The PDK used here is ASAP7 with modified .lib files: the timing, capacitance and power values were changed, while the .lef, .gds and wire RC files are unchanged. All results below are for the modified .lib, and differ from what the original PDK gives.

File: src/rtl/mc_fetch_unit.sv
// Purpose: PC owner and instruction fetcher; issues PC to imem over req/ack, latches IR, commits next PC.
// Latency: o_imem_req rises 1 cycle after i_start; o_ir/o_ir_valid update 1 cycle after i_imem_ack.
// Backpressure: imem stalls by withholding i_imem_ack; req/addr and PC are held frozen until it arrives.
//
// Ports:
//   i_clk, i_rst_n                 clock (rising edge), async active-low reset
//   i_start                        fetch request from the control FSM (ignored while a fetch is outstanding)
//   i_pc_we, i_pc_sel              commit next PC: 00 seq, 01 branch, 10 jump, 11 jr
//   i_branch_off, i_jump_idx,
//   i_jr_target                    next-PC operands
//   o_imem_req, o_imem_addr        fetch request and address to imem
//   i_imem_ack, i_imem_data        imem response
//   o_ir, o_ir_valid               instruction register and its qualifier
//   o_pc, o_pc_plus4               current PC, PC+4 of last fetched instruction
//   o_busy                         fetch outstanding
//   o_misalign                     1-cycle pulse on a rejected unaligned jr target
module mc_fetch_unit #(
  parameter logic [31:0] RESET_PC = 32'h0000_0000
) (
  input  logic        i_clk,
  input  logic        i_rst_n,
  input  logic        i_start,
  input  logic        i_pc_we,
  input  logic [1:0]  i_pc_sel,
  input  logic [31:0] i_branch_off,
  input  logic [25:0] i_jump_idx,
  input  logic [31:0] i_jr_target,
  output logic        o_imem_req,
  output logic [31:0] o_imem_addr,
  input  logic        i_imem_ack,
  input  logic [31:0] i_imem_data,
  output logic [31:0] o_ir,
  output logic        o_ir_valid,
  output logic [31:0] o_pc,
  output logic [31:0] o_pc_plus4,
  output logic        o_busy,
  output logic        o_misalign
);

  typedef enum logic [1:0] {
    IDLE  = 2'd0,
    REQ   = 2'd1,
    VALID = 2'd2
  } state_t;

  state_t      state;
  state_t      state_nxt;

  logic [31:0] next_pc;
  logic        we_ok;        // PC write allowed in this state
  logic        jr_bad;       // jr to a non-word-aligned target
  logic        pc_commit;
  logic [31:0] pc_new;       // PC as it will be after this edge
  logic        start_fetch;
  logic        ack_take;

  // Next-PC selection; everything wraps mod 2^32.
  always_comb begin
    next_pc = o_pc_plus4;
    case (i_pc_sel)
      2'b00:   next_pc = o_pc_plus4;
      2'b01:   next_pc = o_pc_plus4 + {i_branch_off[29:0], 2'b00};
      2'b10:   next_pc = {o_pc_plus4[31:28], i_jump_idx, 2'b00};
      default: next_pc = i_jr_target;
    endcase
  end

  assign we_ok       = i_pc_we && (state != REQ);
  assign jr_bad      = (i_pc_sel == 2'b11) && (i_jr_target[1:0] != 2'b00);
  assign pc_commit   = we_ok && !jr_bad;
  // A commit and a fetch in the same cycle fetch from the new PC.
  assign pc_new      = pc_commit ? next_pc : o_pc;
  assign start_fetch = i_start && (state != REQ);
  assign ack_take    = i_imem_ack && (state == REQ);

  // State register
  always_ff @(posedge i_clk or negedge i_rst_n) begin
    if (!i_rst_n) state <= IDLE;
    else          state <= state_nxt;
  end

  // Next-state logic
  always_comb begin
    state_nxt = state;
    case (state)
      IDLE:    if (i_start)    state_nxt = REQ;
      REQ:     if (i_imem_ack) state_nxt = VALID;
      VALID:   if (i_start)    state_nxt = REQ;
      default:                 state_nxt = IDLE;
    endcase
  end

  // Output logic; req is a pure function of state so an async reset drops it at once.
  always_comb begin
    o_imem_req = (state == REQ);
    o_busy     = (state == REQ);
  end

  // Datapath registers
  always_ff @(posedge i_clk or negedge i_rst_n) begin
    if (!i_rst_n) begin
      o_pc        <= RESET_PC;
      o_pc_plus4  <= RESET_PC + 32'd4;
      o_ir        <= 32'h0;
      o_ir_valid  <= 1'b0;
      o_imem_addr <= RESET_PC;
      o_misalign  <= 1'b0;
    end else begin
      o_misalign <= we_ok && jr_bad;
      o_pc       <= pc_new;
      if (start_fetch) begin
        o_imem_addr <= pc_new;
        o_ir_valid  <= 1'b0;
      end else if (ack_take) begin
        o_ir        <= i_imem_data;
        o_pc_plus4  <= o_pc + 32'd4;
        o_ir_valid  <= 1'b1;
      end else if (pc_commit) begin
        // IR no longer corresponds to PC.
        o_ir_valid  <= 1'b0;
      end
    end
  end

endmodule

File: config.mk
export PLATFORM = asap7
export DESIGN_NAME = mc_fetch_unit
export DESIGN_NICKNAME = d
export VERILOG_FILES = /design/src/rtl/mc_fetch_unit.sv
export SDC_FILE = /design/constraint.sdc
export NUM_CORES = 1
export LEC_CHECK = 0
export BUFFER_PORTS_ARGS = -buffer_cell BUFx4_ASAP7_75t_R
export CAP_MARGIN = 20
export CELL_PAD_IN_SITES_DETAIL_PLACEMENT = 0
export CELL_PAD_IN_SITES_GLOBAL_PLACEMENT = 2
export CORE_MARGIN = 1
export CORE_UTILIZATION = 37
export CORNER = TC
export DETAILED_ROUTE_END_ITERATION = 7
export PLACE_DENSITY = 0.91
export SYNTH_ARGS = -nofsm -noshare
export SYNTH_HDL_FRONTEND = slang
export SYNTH_SLANG_ARGS = --single-unit
export TC_NLDM_LIB_FILES = /design/modified/asap7sc7p5t_AO_RVT_TT_nldm_211120.lib /design/modified/asap7sc7p5t_INVBUF_RVT_TT_nldm_220122.lib /design/modified/asap7sc7p5t_OA_RVT_TT_nldm_211120.lib /design/modified/asap7sc7p5t_SIMPLE_RVT_TT_nldm_211120.lib /design/modified/asap7sc7p5t_SEQ_RVT_TT_nldm_220123.lib
File: constraint.sdc
# times in ps, capacitances in fF
create_clock -name i_clk -period 1130 [get_ports i_clk]
set_input_delay 169.5 -clock i_clk [delete_from_list [all_inputs] [get_ports i_clk]]
set_output_delay 169.5 -clock i_clk [all_outputs]
set_load 1 [all_outputs]
File: asap7_excerpts/config.mk
# From asap7/config.mk (excerpt)
# A value set with ?= is a default, which the design's own settings replace.
export DONT_USE_CELLS          = *x1p*_ASAP7* *xp*_ASAP7*
export DONT_USE_CELLS          += SDF* ICG*
export IO_PLACER_H             ?= M4
export IO_PLACER_V             ?= M5
export PLACE_DENSITY ?= 0.60
export MIN_ROUTING_LAYER       ?= M2
export MIN_CLK_ROUTING_LAYER   ?= M4
export MAX_ROUTING_LAYER       ?= M7
File: asap7_excerpts/tech.lef
# From asap7/lef/asap7_tech_1x_201209.lef (excerpt)
LAYER M1
  TYPE ROUTING ;
  DIRECTION VERTICAL ;
  PITCH 0.036 ;
  WIDTH 0.018 ;
END M1
LAYER M2
  TYPE ROUTING ;
  DIRECTION HORIZONTAL ;
  WIDTH 0.018 ;
  PITCH 0.045 0.036 ;
END M2
LAYER M3
  TYPE ROUTING ;
  DIRECTION VERTICAL ;
  PITCH 0.036 ;
  WIDTH 0.018 ;
END M3
LAYER M4
  TYPE ROUTING ;
  DIRECTION HORIZONTAL ;
  PITCH 0.048 ;
  WIDTH 0.024 ;
END M4
LAYER M5
  TYPE ROUTING ;
  DIRECTION VERTICAL ;
  PITCH 0.048 ;
  WIDTH 0.024 ;
END M5
LAYER M6
  TYPE ROUTING ;
  DIRECTION HORIZONTAL ;
  PITCH 0.064 ;
  WIDTH 0.032 ;
END M6
LAYER M7
  TYPE ROUTING ;
  DIRECTION VERTICAL ;
  PITCH 0.064 ;
  WIDTH 0.032 ;
  TYPE ROUTING ;
  DIRECTION VERTICAL ;
END M7
# From asap7/lef/asap7sc7p5t_28_R_1x_220121a.lef (excerpt)
SITE asap7sc7p5t
  CLASS CORE ;
  SIZE 0.054 BY 0.270 ;
END asap7sc7p5t
File: asap7_excerpts/setRC.tcl
# From asap7/setRC.tcl (excerpt)
# kohm/um and fF/um, for estimates until the routed wires are extracted.
set_layer_rc -layer M2 -resistance 4.62311E-02 -capacitance 1.84542E-01
set_layer_rc -layer M3 -resistance 3.63251E-02 -capacitance 1.53955E-01
set_layer_rc -layer M4 -resistance 2.03083E-02 -capacitance 1.89434E-01
set_layer_rc -layer M5 -resistance 1.93005E-02 -capacitance 1.71593E-01
set_layer_rc -layer M6 -resistance 1.18619E-02 -capacitance 1.76146E-01
set_layer_rc -layer M7 -resistance 1.25311E-02 -capacitance 1.47030E-01
set_wire_rc -signal -resistance 3.23151E-02 -capacitance 1.73323E-01
set_wire_rc -clock -resistance 5.13971E-02 -capacitance 1.44549E-01
File: asap7_excerpts/modified/cells.lib
/* modified .lib: these are not the original PDK's values */
/* An excerpt, not the whole library; the values are the modified ones that the flow read. Cells:
   for some kinds of gate, the type with the most total area after synthesis. Some cells of the
   worst setup path after layout are included. Delay tables are given for some arcs of that path,
   cut to the rows and columns near its slews and loads. Of an arc's conditions, only those that set
   its delay on the path are kept. Further tables are examples, with their first few index points
   only. All files have the units and conditions of the first. Other cells, attributes and tables
   are omitted. */
/* /design/modified/asap7sc7p5t_AO_RVT_TT_nldm_211120.lib (modified) */
library (asap7sc7p5t_AO_RVT_TT_nldm_211120) {
  delay_model : table_lookup;
  capacitive_load_unit (1,ff);
  leakage_power_unit : "1pW";
  time_unit : "1ps";
  voltage_unit : "1V";
  nom_voltage : 0.7;
  lu_table_template (delay_template_7x7_x1) {
    variable_1 : input_net_transition;
    variable_2 : total_output_net_capacitance;
  }
  power_lut_template (power_template_7x7_x1) {
    variable_1 : input_transition_time;
    variable_2 : total_output_net_capacitance;
  }
  cell (AO21x1_ASAP7_75t_R) {
    area : 0.08748;
    leakage_power () {
      value : 115.266;
    }
    pin (Y) {
      direction : output;
      function : "(A1 * A2) + (B)";
      max_capacitance : 46.08;
      timing () {
        related_pin : "A2";
        timing_sense : positive_unate;
        timing_type : combinational;
        cell_fall (delay_template_7x7_x1) {
          index_1 ("10, 20");
          index_2 ("0.72, 1.44, 2.88");
          values ( \
            "17.6792, 20.3067, 24.7663", \
            "20.3046, 22.9248, 27.4641" \
          );
        }
      }
      internal_power () {
        related_pin : "B";
        when : "(!A1 * !A2)";
        rise_power (power_template_7x7_x1) {
          index_1 ("5, 10, 20");
          index_2 ("0.72, 1.44, 2.88");
          values ( \
            "0.105115, 0.109331, 0.112783", \
            "0.100788, 0.104766, 0.108345", \
            "0.0965494, 0.0999021, 0.104418" \
          );
        }
      }
    }
    pin (A1) {
      direction : input;
      capacitance : 0.606067;
    }
    pin (A2) {
      direction : input;
      capacitance : 0.621322;
    }
    pin (B) {
      direction : input;
      capacitance : 0.622103;
    }
  }
}
/* /design/modified/asap7sc7p5t_INVBUF_RVT_TT_nldm_220122.lib (modified) */
library (asap7sc7p5t_INVBUF_RVT_TT_nldm_211120) {
  lu_table_template (delay_template_7x7_x1) {
    variable_1 : input_net_transition;
    variable_2 : total_output_net_capacitance;
  }
  cell (BUFx2_ASAP7_75t_R) {
    area : 0.0729;
    leakage_power () {
      value : 117.326;
    }
    pin (Y) {
      direction : output;
      function : "A";
      max_capacitance : 92.16;
      timing () {
        related_pin : "A";
        timing_sense : positive_unate;
        timing_type : combinational;
        cell_rise (delay_template_7x7_x1) {
          index_1 ("5, 10");
          index_2 ("1.44, 2.88");
          values ( \
            "13.0257, 15.576", \
            "14.393, 16.8897" \
          );
        }
      }
    }
    pin (A) {
      direction : input;
      capacitance : 0.646478;
    }
  }
  cell (INVx1_ASAP7_75t_R) {
    area : 0.04374;
    leakage_power () {
      value : 35.2996;
    }
    pin (Y) {
      direction : output;
      function : "!A";
      max_capacitance : 46.08;
      timing () {
        related_pin : "A";
        timing_sense : negative_unate;
        timing_type : combinational;
        cell_rise (delay_template_7x7_x1) {
          index_1 ("5, 10");
          index_2 ("0.72, 1.44");
          values ( \
            "7.94322, 11.3174", \
            "10.0043, 13.3583" \
          );
        }
      }
    }
    pin (A) {
      direction : input;
      capacitance : 0.737714;
    }
  }
}
/* /design/modified/asap7sc7p5t_OA_RVT_TT_nldm_211120.lib (modified) */
library (asap7sc7p5t_OA_RVT_TT_nldm_211120) {
  lu_table_template (delay_template_7x7_x1) {
    variable_1 : input_net_transition;
    variable_2 : total_output_net_capacitance;
  }
  cell (OA21x2_ASAP7_75t_R) {
    area : 0.10206;
    leakage_power () {
      value : 81.7981;
    }
    pin (Y) {
      direction : output;
      function : "(A1 * B) + (A2 * B)";
      max_capacitance : 92.16;
      timing () {
        related_pin : "A1";
        timing_sense : positive_unate;
        timing_type : combinational;
        cell_rise (delay_template_7x7_x1) {
          index_1 ("5, 10, 20");
          index_2 ("1.44, 2.88, 5.76");
          values ( \
            "18.5107, 21.7472, 27.3646", \
            "19.8454, 23.0797, 28.6901", \
            "22.7505, 25.9356, 31.5559" \
          );
        }
      }
    }
    pin (A1) {
      direction : input;
      capacitance : 0.637887;
    }
    pin (A2) {
      direction : input;
      capacitance : 0.672625;
    }
    pin (B) {
      direction : input;
      capacitance : 0.658552;
    }
  }
}
/* /design/modified/asap7sc7p5t_SIMPLE_RVT_TT_nldm_211120.lib (modified) */
library (asap7sc7p5t_SIMPLE_RVT_TT_nldm_211120) {
  lu_table_template (delay_template_7x7_x1) {
    variable_1 : input_net_transition;
    variable_2 : total_output_net_capacitance;
  }
  power_lut_template (power_template_7x7_x1) {
    variable_1 : input_transition_time;
    variable_2 : total_output_net_capacitance;
  }
  cell (AND2x2_ASAP7_75t_R) {
    area : 0.08748;
    leakage_power () {
      value : 103.352;
    }
    pin (Y) {
      direction : output;
      function : "(A * B)";
      max_capacitance : 92.16;
      timing () {
        related_pin : "A";
        timing_sense : positive_unate;
        timing_type : combinational;
        cell_rise (delay_template_7x7_x1) {
          index_1 ("5, 10, 20");
          index_2 ("1.44, 2.88, 5.76");
          values ( \
            "19.6216, 23.2398, 29.5261", \
            "20.8447, 24.452, 30.7625", \
            "23.1758, 26.7769, 33.0713" \
          );
        }
      }
      internal_power () {
        related_pin : "B";
        rise_power (power_template_7x7_x1) {
          index_1 ("5, 10, 20");
          index_2 ("1.44, 2.88");
          values ( \
            "0.229377, 0.239761", \
            "0.224947, 0.235217", \
            "0.216966, 0.222927" \
          );
        }
      }
    }
    pin (A) {
      direction : input;
      capacitance : 0.613824;
    }
    pin (B) {
      direction : input;
      capacitance : 0.668429;
    }
  }
  cell (MAJx2_ASAP7_75t_R) {
    area : 0.13122;
    leakage_power () {
      value : 100.287;
    }
    pin (Y) {
      direction : output;
      function : "(A * B) + (A * C) + (B * C)";
      max_capacitance : 92.16;
      timing () {
        related_pin : "A";
        timing_sense : positive_unate;
        timing_type : combinational;
        cell_rise (delay_template_7x7_x1) {
          index_1 ("5, 10, 20");
          index_2 ("1.44, 2.88, 5.76");
          values ( \
            "20.9342, 24.649, 30.9563", \
            "22.3593, 26.0666, 32.3736", \
            "25.4841, 29.1769, 35.4831" \
          );
        }
      }
    }
    pin (A) {
      direction : input;
      capacitance : 0.60957;
    }
    pin (B) {
      direction : input;
      capacitance : 1.15026;
    }
    pin (C) {
      direction : input;
      capacitance : 0.97819;
    }
  }
  cell (NAND2x1_ASAP7_75t_R) {
    area : 0.08748;
    leakage_power () {
      value : 52.0042;
    }
    pin (Y) {
      direction : output;
      function : "(!A) + (!B)";
      max_capacitance : 46.08;
      timing () {
        related_pin : "A";
        timing_sense : negative_unate;
        timing_type : combinational;
        cell_rise (delay_template_7x7_x1) {
          index_1 ("5, 10");
          index_2 ("0.72, 1.44, 2.88");
          values ( \
            "8.19791, 10.5396, 15.107", \
            "9.55307, 11.9717, 16.5238" \
          );
        }
      }
    }
    pin (A) {
      direction : input;
      capacitance : 1.16842;
    }
    pin (B) {
      direction : input;
      capacitance : 1.16859;
    }
  }
  cell (NOR2x1_ASAP7_75t_R) {
    area : 0.08748;
    leakage_power () {
      value : 51.6996;
    }
    pin (Y) {
      direction : output;
      function : "(!A * !B)";
      max_capacitance : 46.08;
      timing () {
        related_pin : "A";
        timing_sense : negative_unate;
        timing_type : combinational;
        cell_rise (delay_template_7x7_x1) {
          index_1 ("5, 10");
          index_2 ("0.72, 1.44, 2.88");
          values ( \
            "9.8759, 12.8614, 18.7428", \
            "11.4759, 14.4849, 20.3969" \
          );
        }
      }
    }
    pin (A) {
      direction : input;
      capacitance : 0.851156;
    }
    pin (B) {
      direction : input;
      capacitance : 0.864603;
    }
  }
  cell (OR2x2_ASAP7_75t_R) {
    area : 0.08748;
    pin (Y) {
      direction : output;
      function : "(A) + (B)";
      max_capacitance : 92.16;
      timing () {
        related_pin : "B";
        timing_sense : positive_unate;
        timing_type : combinational;
        cell_fall (delay_template_7x7_x1) {
          index_1 ("40, 80, 160");
          index_2 ("1.44, 2.88");
          values ( \
            "43.2459, 47.7645", \
            "54.1515, 58.8718", \
            "69.0343, 74.1489" \
          );
        }
      }
    }
    pin (A) {
      direction : input;
      capacitance : 0.435777;
    }
    pin (B) {
      direction : input;
      capacitance : 0.447857;
    }
  }
  cell (OR3x1_ASAP7_75t_R) {
    area : 0.08748;
    leakage_power () {
      value : 43.4661;
    }
    pin (Y) {
      direction : output;
      function : "(A) + (B) + (C)";
      max_capacitance : 46.08;
      timing () {
        related_pin : "C";
        timing_sense : positive_unate;
        timing_type : combinational;
        cell_fall (delay_template_7x7_x1) {
          index_1 ("10, 20, 40, 80, 160");
          index_2 ("1.44, 2.88, 5.76, 11.52");
          values ( \
            "42.472, 50.2073, 63.5485, 88.4243", \
            "45.1806, 52.8839, 66.2687, 91.1443", \
            "50.0209, 57.7775, 71.1246, 96.0517", \
            "57.086, 65.1119, 78.691, 103.758", \
            "67.5867, 76.056, 90.1369, 115.468" \
          );
        }
      }
    }
    pin (A) {
      direction : input;
      capacitance : 0.508698;
    }
    pin (B) {
      direction : input;
      capacitance : 0.475633;
    }
    pin (C) {
      direction : input;
      capacitance : 0.475879;
    }
  }
  cell (OR4x1_ASAP7_75t_R) {
    area : 0.10206;
    pin (Y) {
      direction : output;
      function : "(A) + (B) + (C) + (D)";
      max_capacitance : 46.08;
      timing () {
        related_pin : "D";
        timing_sense : positive_unate;
        timing_type : combinational;
        cell_fall (delay_template_7x7_x1) {
          index_1 ("40, 80, 160");
          index_2 ("2.88, 5.76");
          values ( \
            "69.6699, 84.0243", \
            "76.5396, 91.1286", \
            "86.2139, 101.234" \
          );
        }
      }
    }
    pin (A) {
      direction : input;
      capacitance : 0.51271;
    }
    pin (B) {
      direction : input;
      capacitance : 0.474595;
    }
    pin (C) {
      direction : input;
      capacitance : 0.471088;
    }
    pin (D) {
      direction : input;
      capacitance : 0.48782;
    }
  }
  cell (TIEHIx1_ASAP7_75t_R) {
    area : 0.04374;
    leakage_power () {
      value : 0.438416;
    }
    pin (H) {
      direction : output;
      function : "1";
    }
  }
  cell (XNOR2x1_ASAP7_75t_R) {
    area : 0.17496;
    pin (Y) {
      direction : output;
      function : "(A * B) + (!A * !B)";
      max_capacitance : 46.08;
      timing () {
        related_pin : "B";
        timing_sense : positive_unate;
        timing_type : combinational;
        when : "A";
        cell_fall (delay_template_7x7_x1) {
          index_1 ("20, 40");
          index_2 ("0.72, 1.44");
          values ( \
            "28.37, 31.4007", \
            "35.6197, 38.7064" \
          );
        }
      }
    }
    pin (A) {
      direction : input;
      capacitance : 1.76269;
    }
    pin (B) {
      direction : input;
      capacitance : 1.75897;
    }
  }
  cell (XNOR2x2_ASAP7_75t_R) {
    area : 0.16038;
    leakage_power () {
      value : 132.461;
    }
    pin (Y) {
      direction : output;
      function : "(A * B) + (!A * !B)";
      max_capacitance : 92.16;
    }
    pin (A) {
      direction : input;
      capacitance : 1.12828;
    }
    pin (B) {
      direction : input;
      capacitance : 1.0908;
    }
  }
}
/* /design/modified/asap7sc7p5t_SEQ_RVT_TT_nldm_220123.lib (modified) */
library (asap7sc7p5t_SEQ_RVT_TT_nldm_220123) {
  lu_table_template (delay_template_7x7) {
    variable_1 : input_net_transition;
    variable_2 : total_output_net_capacitance;
  }
  power_lut_template (passive_power_template_7x1) {
    variable_1 : input_transition_time;
  }
  cell (DFFASRHQNx1_ASAP7_75t_R) {
    area : 0.37908;
    leakage_power () {
      value : 170.247;
    }
    pin (QN) {
      direction : output;
      function : "IQN";
      max_capacitance : 46.08;
      timing () {
        related_pin : "CLK";
        timing_sense : non_unate;
        timing_type : rising_edge;
        cell_fall (delay_template_7x7) {
          index_1 ("5, 10, 20");
          index_2 ("2.88, 5.76, 11.52");
          values ( \
            "51.0842, 61.2904, 77.7176", \
            "52.3985, 62.6046, 79.0354", \
            "54.9527, 65.1607, 81.5928" \
          );
        }
      }
    }
    pin (CLK) {
      direction : input;
      capacitance : 0.402722;
      internal_power () {
        when : "(!D * !RESETN * !SETN * !QN)";
        rise_power (passive_power_template_7x1) {
          index_1 ("5, 10, 20");
          values ( \
            "0.315077, 0.311647, 0.305889" \
          );
        }
      }
    }
    pin (D) {
      direction : input;
      capacitance : 0.488661;
    }
    pin (RESETN) {
      direction : input;
      capacitance : 0.643617;
    }
    pin (SETN) {
      direction : input;
      capacitance : 0.939122;
    }
    ff (IQN,IQNN) {
      clear : "!SETN";
      clocked_on : "CLK";
      next_state : "!D";
      preset : "!RESETN";
    }
  }
}
# results with the modified .lib
### Use of the excerpt's cells after synthesis

Instances and area:

| cell type | count | area of all instances (sq um) |
|---|---|---|
| DFFASRHQNx1 | 132 | 50.039 |
| AO21x1 | 156 | 13.647 |
| AND2x2 | 126 | 11.022 |
| XNOR2x2 | 63 | 10.104 |
| INVx1 | 151 | 6.605 |
| OA21x2 | 47 | 4.797 |
| NAND2x1 | 40 | 3.499 |
| BUFx2 | 47 | 3.426 |
| OR3x1 | 20 | 1.750 |
| NOR2x1 | 19 | 1.662 |
| MAJx2 | 12 | 1.575 |
| OR2x2 | 17 | 1.487 |
| OR4x1 | 7 | 0.714 |
| XNOR2x1 | 1 | 0.175 |
| TIEHIx1 | 1 | 0.044 |
| types not in the excerpt (21) | 140 | 18.371 |
| all cells | 979 | 128.916 |

### Worst setup path after layout, arc by arc

Extracted parasitics: loads include the wires, and delays are computed at the effective capacitance, not at the whole load.

| launch | value |
|---|---|
| path type | register to register |
| clock arrival at the launching flip-flop | 66.3 ps |

Arc by arc:

| cell type | arc | transitions | wire delay to the input (ps) | input slew (ps) | load capacitance (fF) | arc delay (ps) | arrival at the output (ps) |
|---|---|---|---|---|---|---|---|
| DFFASRHQNx1 | CLK -> QN | rise -> fall | 0.0 | 10.9 | 4.58 | 58.4 | 124.7 |
| OR5x1 | E -> Y | fall -> fall | 0.6 | 39.5 | 5.04 | 93.2 | 218.5 |
| OR4x1 | C -> Y | fall -> fall | 1.4 | 63.5 | 3.04 | 75.2 | 295.1 |
| OR4x1 | C -> Y | fall -> fall | 0.3 | 40.6 | 3.84 | 74.2 | 369.6 |
| OR4x1 | D -> Y | fall -> fall | 0.7 | 47.8 | 3.16 | 72.2 | 442.6 |
| OR2x2 | B -> Y | fall -> fall | 0.4 | 41.3 | 1.79 | 44.6 | 487.6 |
| OR3x1 | C -> Y | fall -> fall | 0.1 | 17.1 | 4.24 | 58.1 | 545.8 |
| OR5x1 | E -> Y | fall -> fall | 0.6 | 48.1 | 3.10 | 84.8 | 631.3 |
| OR3x1 | C -> Y | fall -> fall | 0.3 | 44.0 | 1.80 | 52.6 | 684.2 |
| XNOR2x1 | B -> Y | fall -> fall | 0.1 | 26.2 | 0.70 | 30.5 | 714.8 |
| AO21x1 | A2 -> Y | fall -> fall | 0.1 | 19.1 | 0.53 | 19.4 | 734.2 |

| end of the path | value |
|---|---|
| data arrival time | 734.3 ps |
| required time | 1189.2 ps |
| setup slack | 454.9 ps |

# results with the modified .lib
==> results <==
- The row count is 68.
- In this run the standard cell core region covers 342.0 um2.
- The clock net in this run drives a total of 132 sinks.
- Data on the critical path is required at its endpoint by 1189 ps.
- For this run the aggregate overflow at the end of global routing stands at 0.
- The die outline width is 20.67 um.
- The largest net degree at the start of global routing is 83.
- The number of antenna diodes is 0.
- The number of I/O pins is 261.
- The number of different library cells used by synthesis comes to 36.
- The number of nets still failing antenna checks after routing is 0.
- The maximum frequency from static timing analysis is 1481 MHz.
- The first-pass GRT wire length is 5390 um.
- The M2 wire length is 1519 um.
- After clock tree synthesis, the setup repair step added 0 buffers.
- The max-slew violation total from the final report is 0.
- Wire segments on M3 add up to 1570 um in the final route.
- After detailed routing, the total wire length is 3668 um.
- At the end of routability-driven placement, the weighted congestion stood at 0.5734.
- In this design, the stage delay of the slowest critical-path cell is 93 ps.
- Of the total synthesized cell area, the portion taken by XOR and XNOR cells is 8.844%.
- The share of synthesized cell area in full adder, half adder and majority cells is 1.380%.
- The number of vias in the routed layout is 10620.
- The number of resized instances in the post-cts repair step is 0.
- After routing, the total negative slack on setup checks comes to 0 ps.
- The prevailing post-synth register cell is DFFASRHQNx1.
- The number of setup violations in the final report is 0.
- The HPWL after detailed placement is 2773 um.
- Summed over all nets, wire length on M4 after detailed routing comes to 346 um.
- The clock reaches the later pin of the worst-skew pair after 67 ps.
- The worst slew slack as a fraction of its limit is 26.73%.
- The worst setup path is of the flip-flop to flip-flop kind.
- The element type at the critical path end is a flip-flop.
- The cell that appears most often on the critical path is OR4x1.
- The worst slack after detailed placement is 459.0 ps.
- The synthesized netlist devotes 25.66% of its cell area to compound gates.
- Dividing the final minimum period by the clock period gives 59.74%.
- The final layout net count is 1476.
- Across the run, the number of max-cap violations was 0.
- The post-synthesis cell area is 128.9 um2.
- The maximum clock skew at final layout is 5.789 ps.
- After the first detailed-routing iteration, the DRC count stood at 321.
- The synthesized design contains 132 register bits.
- Of the total synthesized cell area, the portion taken by AND, OR, NAND and NOR gates is 17.48%.
- The iteration count of the initial detailed-routing pass is 3.
- In this run the vertical extent of the chip is 20.67 um.
- Setup repair after global routing left no endpoint under its margin.
- The post-layout minimum cycle time is 675.1 ps.
- Traced cell by cell, the critical path runs through OR5x1 > OR4x1 > OR4x1 > OR4x1 > OR2x2 > OR3x1 > OR5x1 > OR3x1 > XNOR2x1 > AO21x1.
- The portion of the post-synthesis area used by sequential elements is 38.81%.
- The DRC violation count after routing is 0.
- The share of total power dissipated in the clock network is 13.7%.
- The fraction of final layout cells sized beyond drive strength 1 is 44.81%.
- For this run, the number of Yosys warnings is 1.
- The cell area after placement is 162.1 um2.
- The finished cells cover 167.3 um2.
- The global-route usage over all layers is 10.22%.
- The cell-internal power is 695.4 uW.
- The number of buffers added to fix hold violations after cts is 0.
- The H-tree was split into 4 levels.
- The effective utilization at floorplan is 37.69%.
- The async set or reset register ratio after synthesis is 100.0%.
- The via count normalized by instance count is 7.104.
- The TritonCTS clock tree is built.
- The via count of the first global-routing pass is 9273.
- After clock tree synthesis, the clock-pin slew on the worst setup and hold paths is 11 ps.
- The number of input and output port buffers inserted is 258.
- The combinational share of power is 56.0%.
- The run finished with clean final reports.
- The fraction of power consumed by sequential logic is 30.2%.
- The areal power density over the cells is 6328 mW/mm2.
- Setup slack on the critical path of the routed design comes to 454.9 ps.
- The path class of the tightest hold or removal check is flip-flop to flip-flop.
- The startpoint class of the critical path is a flip-flop.
- Of all cell types, the one taking the most synthesized area is DFFASRHQNx1.
- The standby leakage power is 90.49 nW.
- After synthesis, the largest family of logic cells by area is compound AO/OA/AOI/OAI gates.
- IR analysis of the VDD net gives a maximum drop of 0.001399 V.
- In this run the deepest clock path goes through 2 buffers.
- By area the synthesized netlist is led by DFFASRHQNx1 (39%), AO21x1 (11%), AND2x2 (8.6%), XNOR2x2 (7.8%), INVx1 (5.1%).
- The number of buffers and inverters on the critical path is 0.
- On the critical path, the stage with the largest delay is an instance of OR5x1.
- The fraction of post-synthesis cell area in the top cell type by area is 38.81%.
- The TritonCTS buffer count is 17.
- The switching share of power is 34.32%.
- The library cell used as clock root buffer is BUFx4.
- The cell count after synthesis is 979.
- The family of cells with the greatest summed delay on the critical path is simple AND/OR/NAND/NOR gates.
- The arrival time at the worst endpoint is 734 ps.
- The die covers 427.1 um2.
- The wire length per cell is 2.454 um.
- At the pin with the least slew margin, the transition time is 234.5 ps.
- A synthesized cell averages 0.1317 um2.
- The highest fanout seen on the critical path is 5.
- In this run the power spent charging and discharging nets is 363.4 uW.
- The count of endpoints failing hold in the final timing report came to 0.
- The number of fillers in the final layout is 1871.
- Compared with the post-synthesis result, the final layout area differs by 29.80%.
- In this run the register-to-register setup slack is 455 ps.
through the flow:
stage | utilization, % | hold WS, ps | cells | total power, mW
floorplan | - | 43.41 | 1110 | 0.7368
global placement | 47.39 | 44.89 | 1463 | 0.9143
detailed placement | 47.39 | 45.05 | 1463 | 0.9160
CTS | 48.92 | 44.86 | 1495 | 1.063
global route | 48.92 | 46.86 | 1495 | 1.094
finish | 48.92 | 44.72 | 1495 | 1.059
Yosys cell counts (3+ instances only):
cell / count
AND2x2: 126
AND3x1: 19
AND4x1: 5
AO21x1: 156
AO221x1: 18
AO222x2: 10
AO22x1: 3
AO32x1: 3
AOI21x1: 15
AOI221x1: 3
BUFx2: 47
DFFASRHQNx1: 132
INVx1: 151
MAJx2: 12
NAND2x1: 40
NOR2x1: 19
OA211x2: 25
OA21x2: 47
OAI21x1: 14
OAI22x1: 5
OR2x2: 17
OR3x1: 20
OR4x1: 7
XNOR2x2: 63
XOR2x2: 7
area by class of cell:
type	instances	area, um2	area share [%]
clock buffers	27	4.841	2.893
clock inverters	5	0.3937	0.2353
inverters	151	6.605	3.947
multi-input cells	648	68.80	41.12
flip-flops and latches	132	50.04	29.90
well taps	136	3.966	2.370
tie cells	132	5.774	3.450
repair buffers	264	26.91	16.08
metal layers:
layer	vias up	GRT usage, %	share of wire, %
M1	3862	-	-
M7	-	0	0
M3	719	18.04	43
M4	215	2.823	9.4
M6	0	0	0
M2	5822	25.61	41
M5	2	4.120	6.4
registers in the layout, summed over array words and instances (netlist names):
signal,count
o_pc_plus4,32
state,2
o_misalign,1
o_pc,32
o_imem_addr,32
o_ir,32
o_ir_valid,1
logic make-up after synthesis:
group	count (synthesis)
buffers and inverters	198
xor gates and xnor gates	71
other	1
adders and majority gates	13
and+or+nand+nor	255
DFF	132
AOI/OAI and AO/OA	309
cells in the final DEF (no fill, tap or decap), types with 17 or more instances in the layout:
master / synthesis / routed
NAND2x1: 40 / 40
OR2x2: 17 / 17
BUFx10: 0 / 20
NOR2x1: 19 / 19
AO21x1: 156 / 156
OR3x1: 20 / 20
OA211x2: 25 / 25
INVx1: 151 / 151
AND2x2: 126 / 126
XNOR2x2: 63 / 63
BUFx4: 0 / 259
OA21x2: 47 / 47
AO221x1: 18 / 18
DFFASRHQNx1: 132 / 132
TIEHIx1: 1 / 132
AND3x1: 19 / 19
worst register-to-register path: stages (launching register included):
cell,delay [ps]
DFFASRHQNx1,58
OR5x1,94
OR4x1,77
OR4x1,75
OR4x1,73
OR2x2,45
OR3x1,58
OR5x1,85
OR3x1,53
XNOR2x1,31
AO21x1,19
path summary, 6_finish.rpt:
| check | depth (start not counted) | endpoint | from |
|---|---|---|---|
| max | 10 | o_pc_plus4[31] | o_pc[3] |
| min | 1 | o_imem_addr[22] | o_imem_addr[22] |
| max in group asynchronous | 2 | o_ir[29] | i_rst_n |
| min reg2reg | 1 | o_imem_addr[22] | o_imem_addr[22] |
| max reg2reg | 10 | o_pc_plus4[31] | o_pc[3] |
| min in group asynchronous | 1 | o_pc_plus4[24] | i_rst_n |
power groups by stage:
stage | Combinational (mW) | Sequential, mW | Clock [mW]
after floorplan | 0.422 | 0.315 | 0
after detailed placement | 0.594 | 0.322 | 0
after CTS | 0.596 | 0.320 | 0.147
after global placement | 0.593 | 0.322 | 0
final | 0.593 | 0.320 | 0.145
after global routing | 0.619 | 0.324 | 0.152
(Power assumes the default switching activity.)
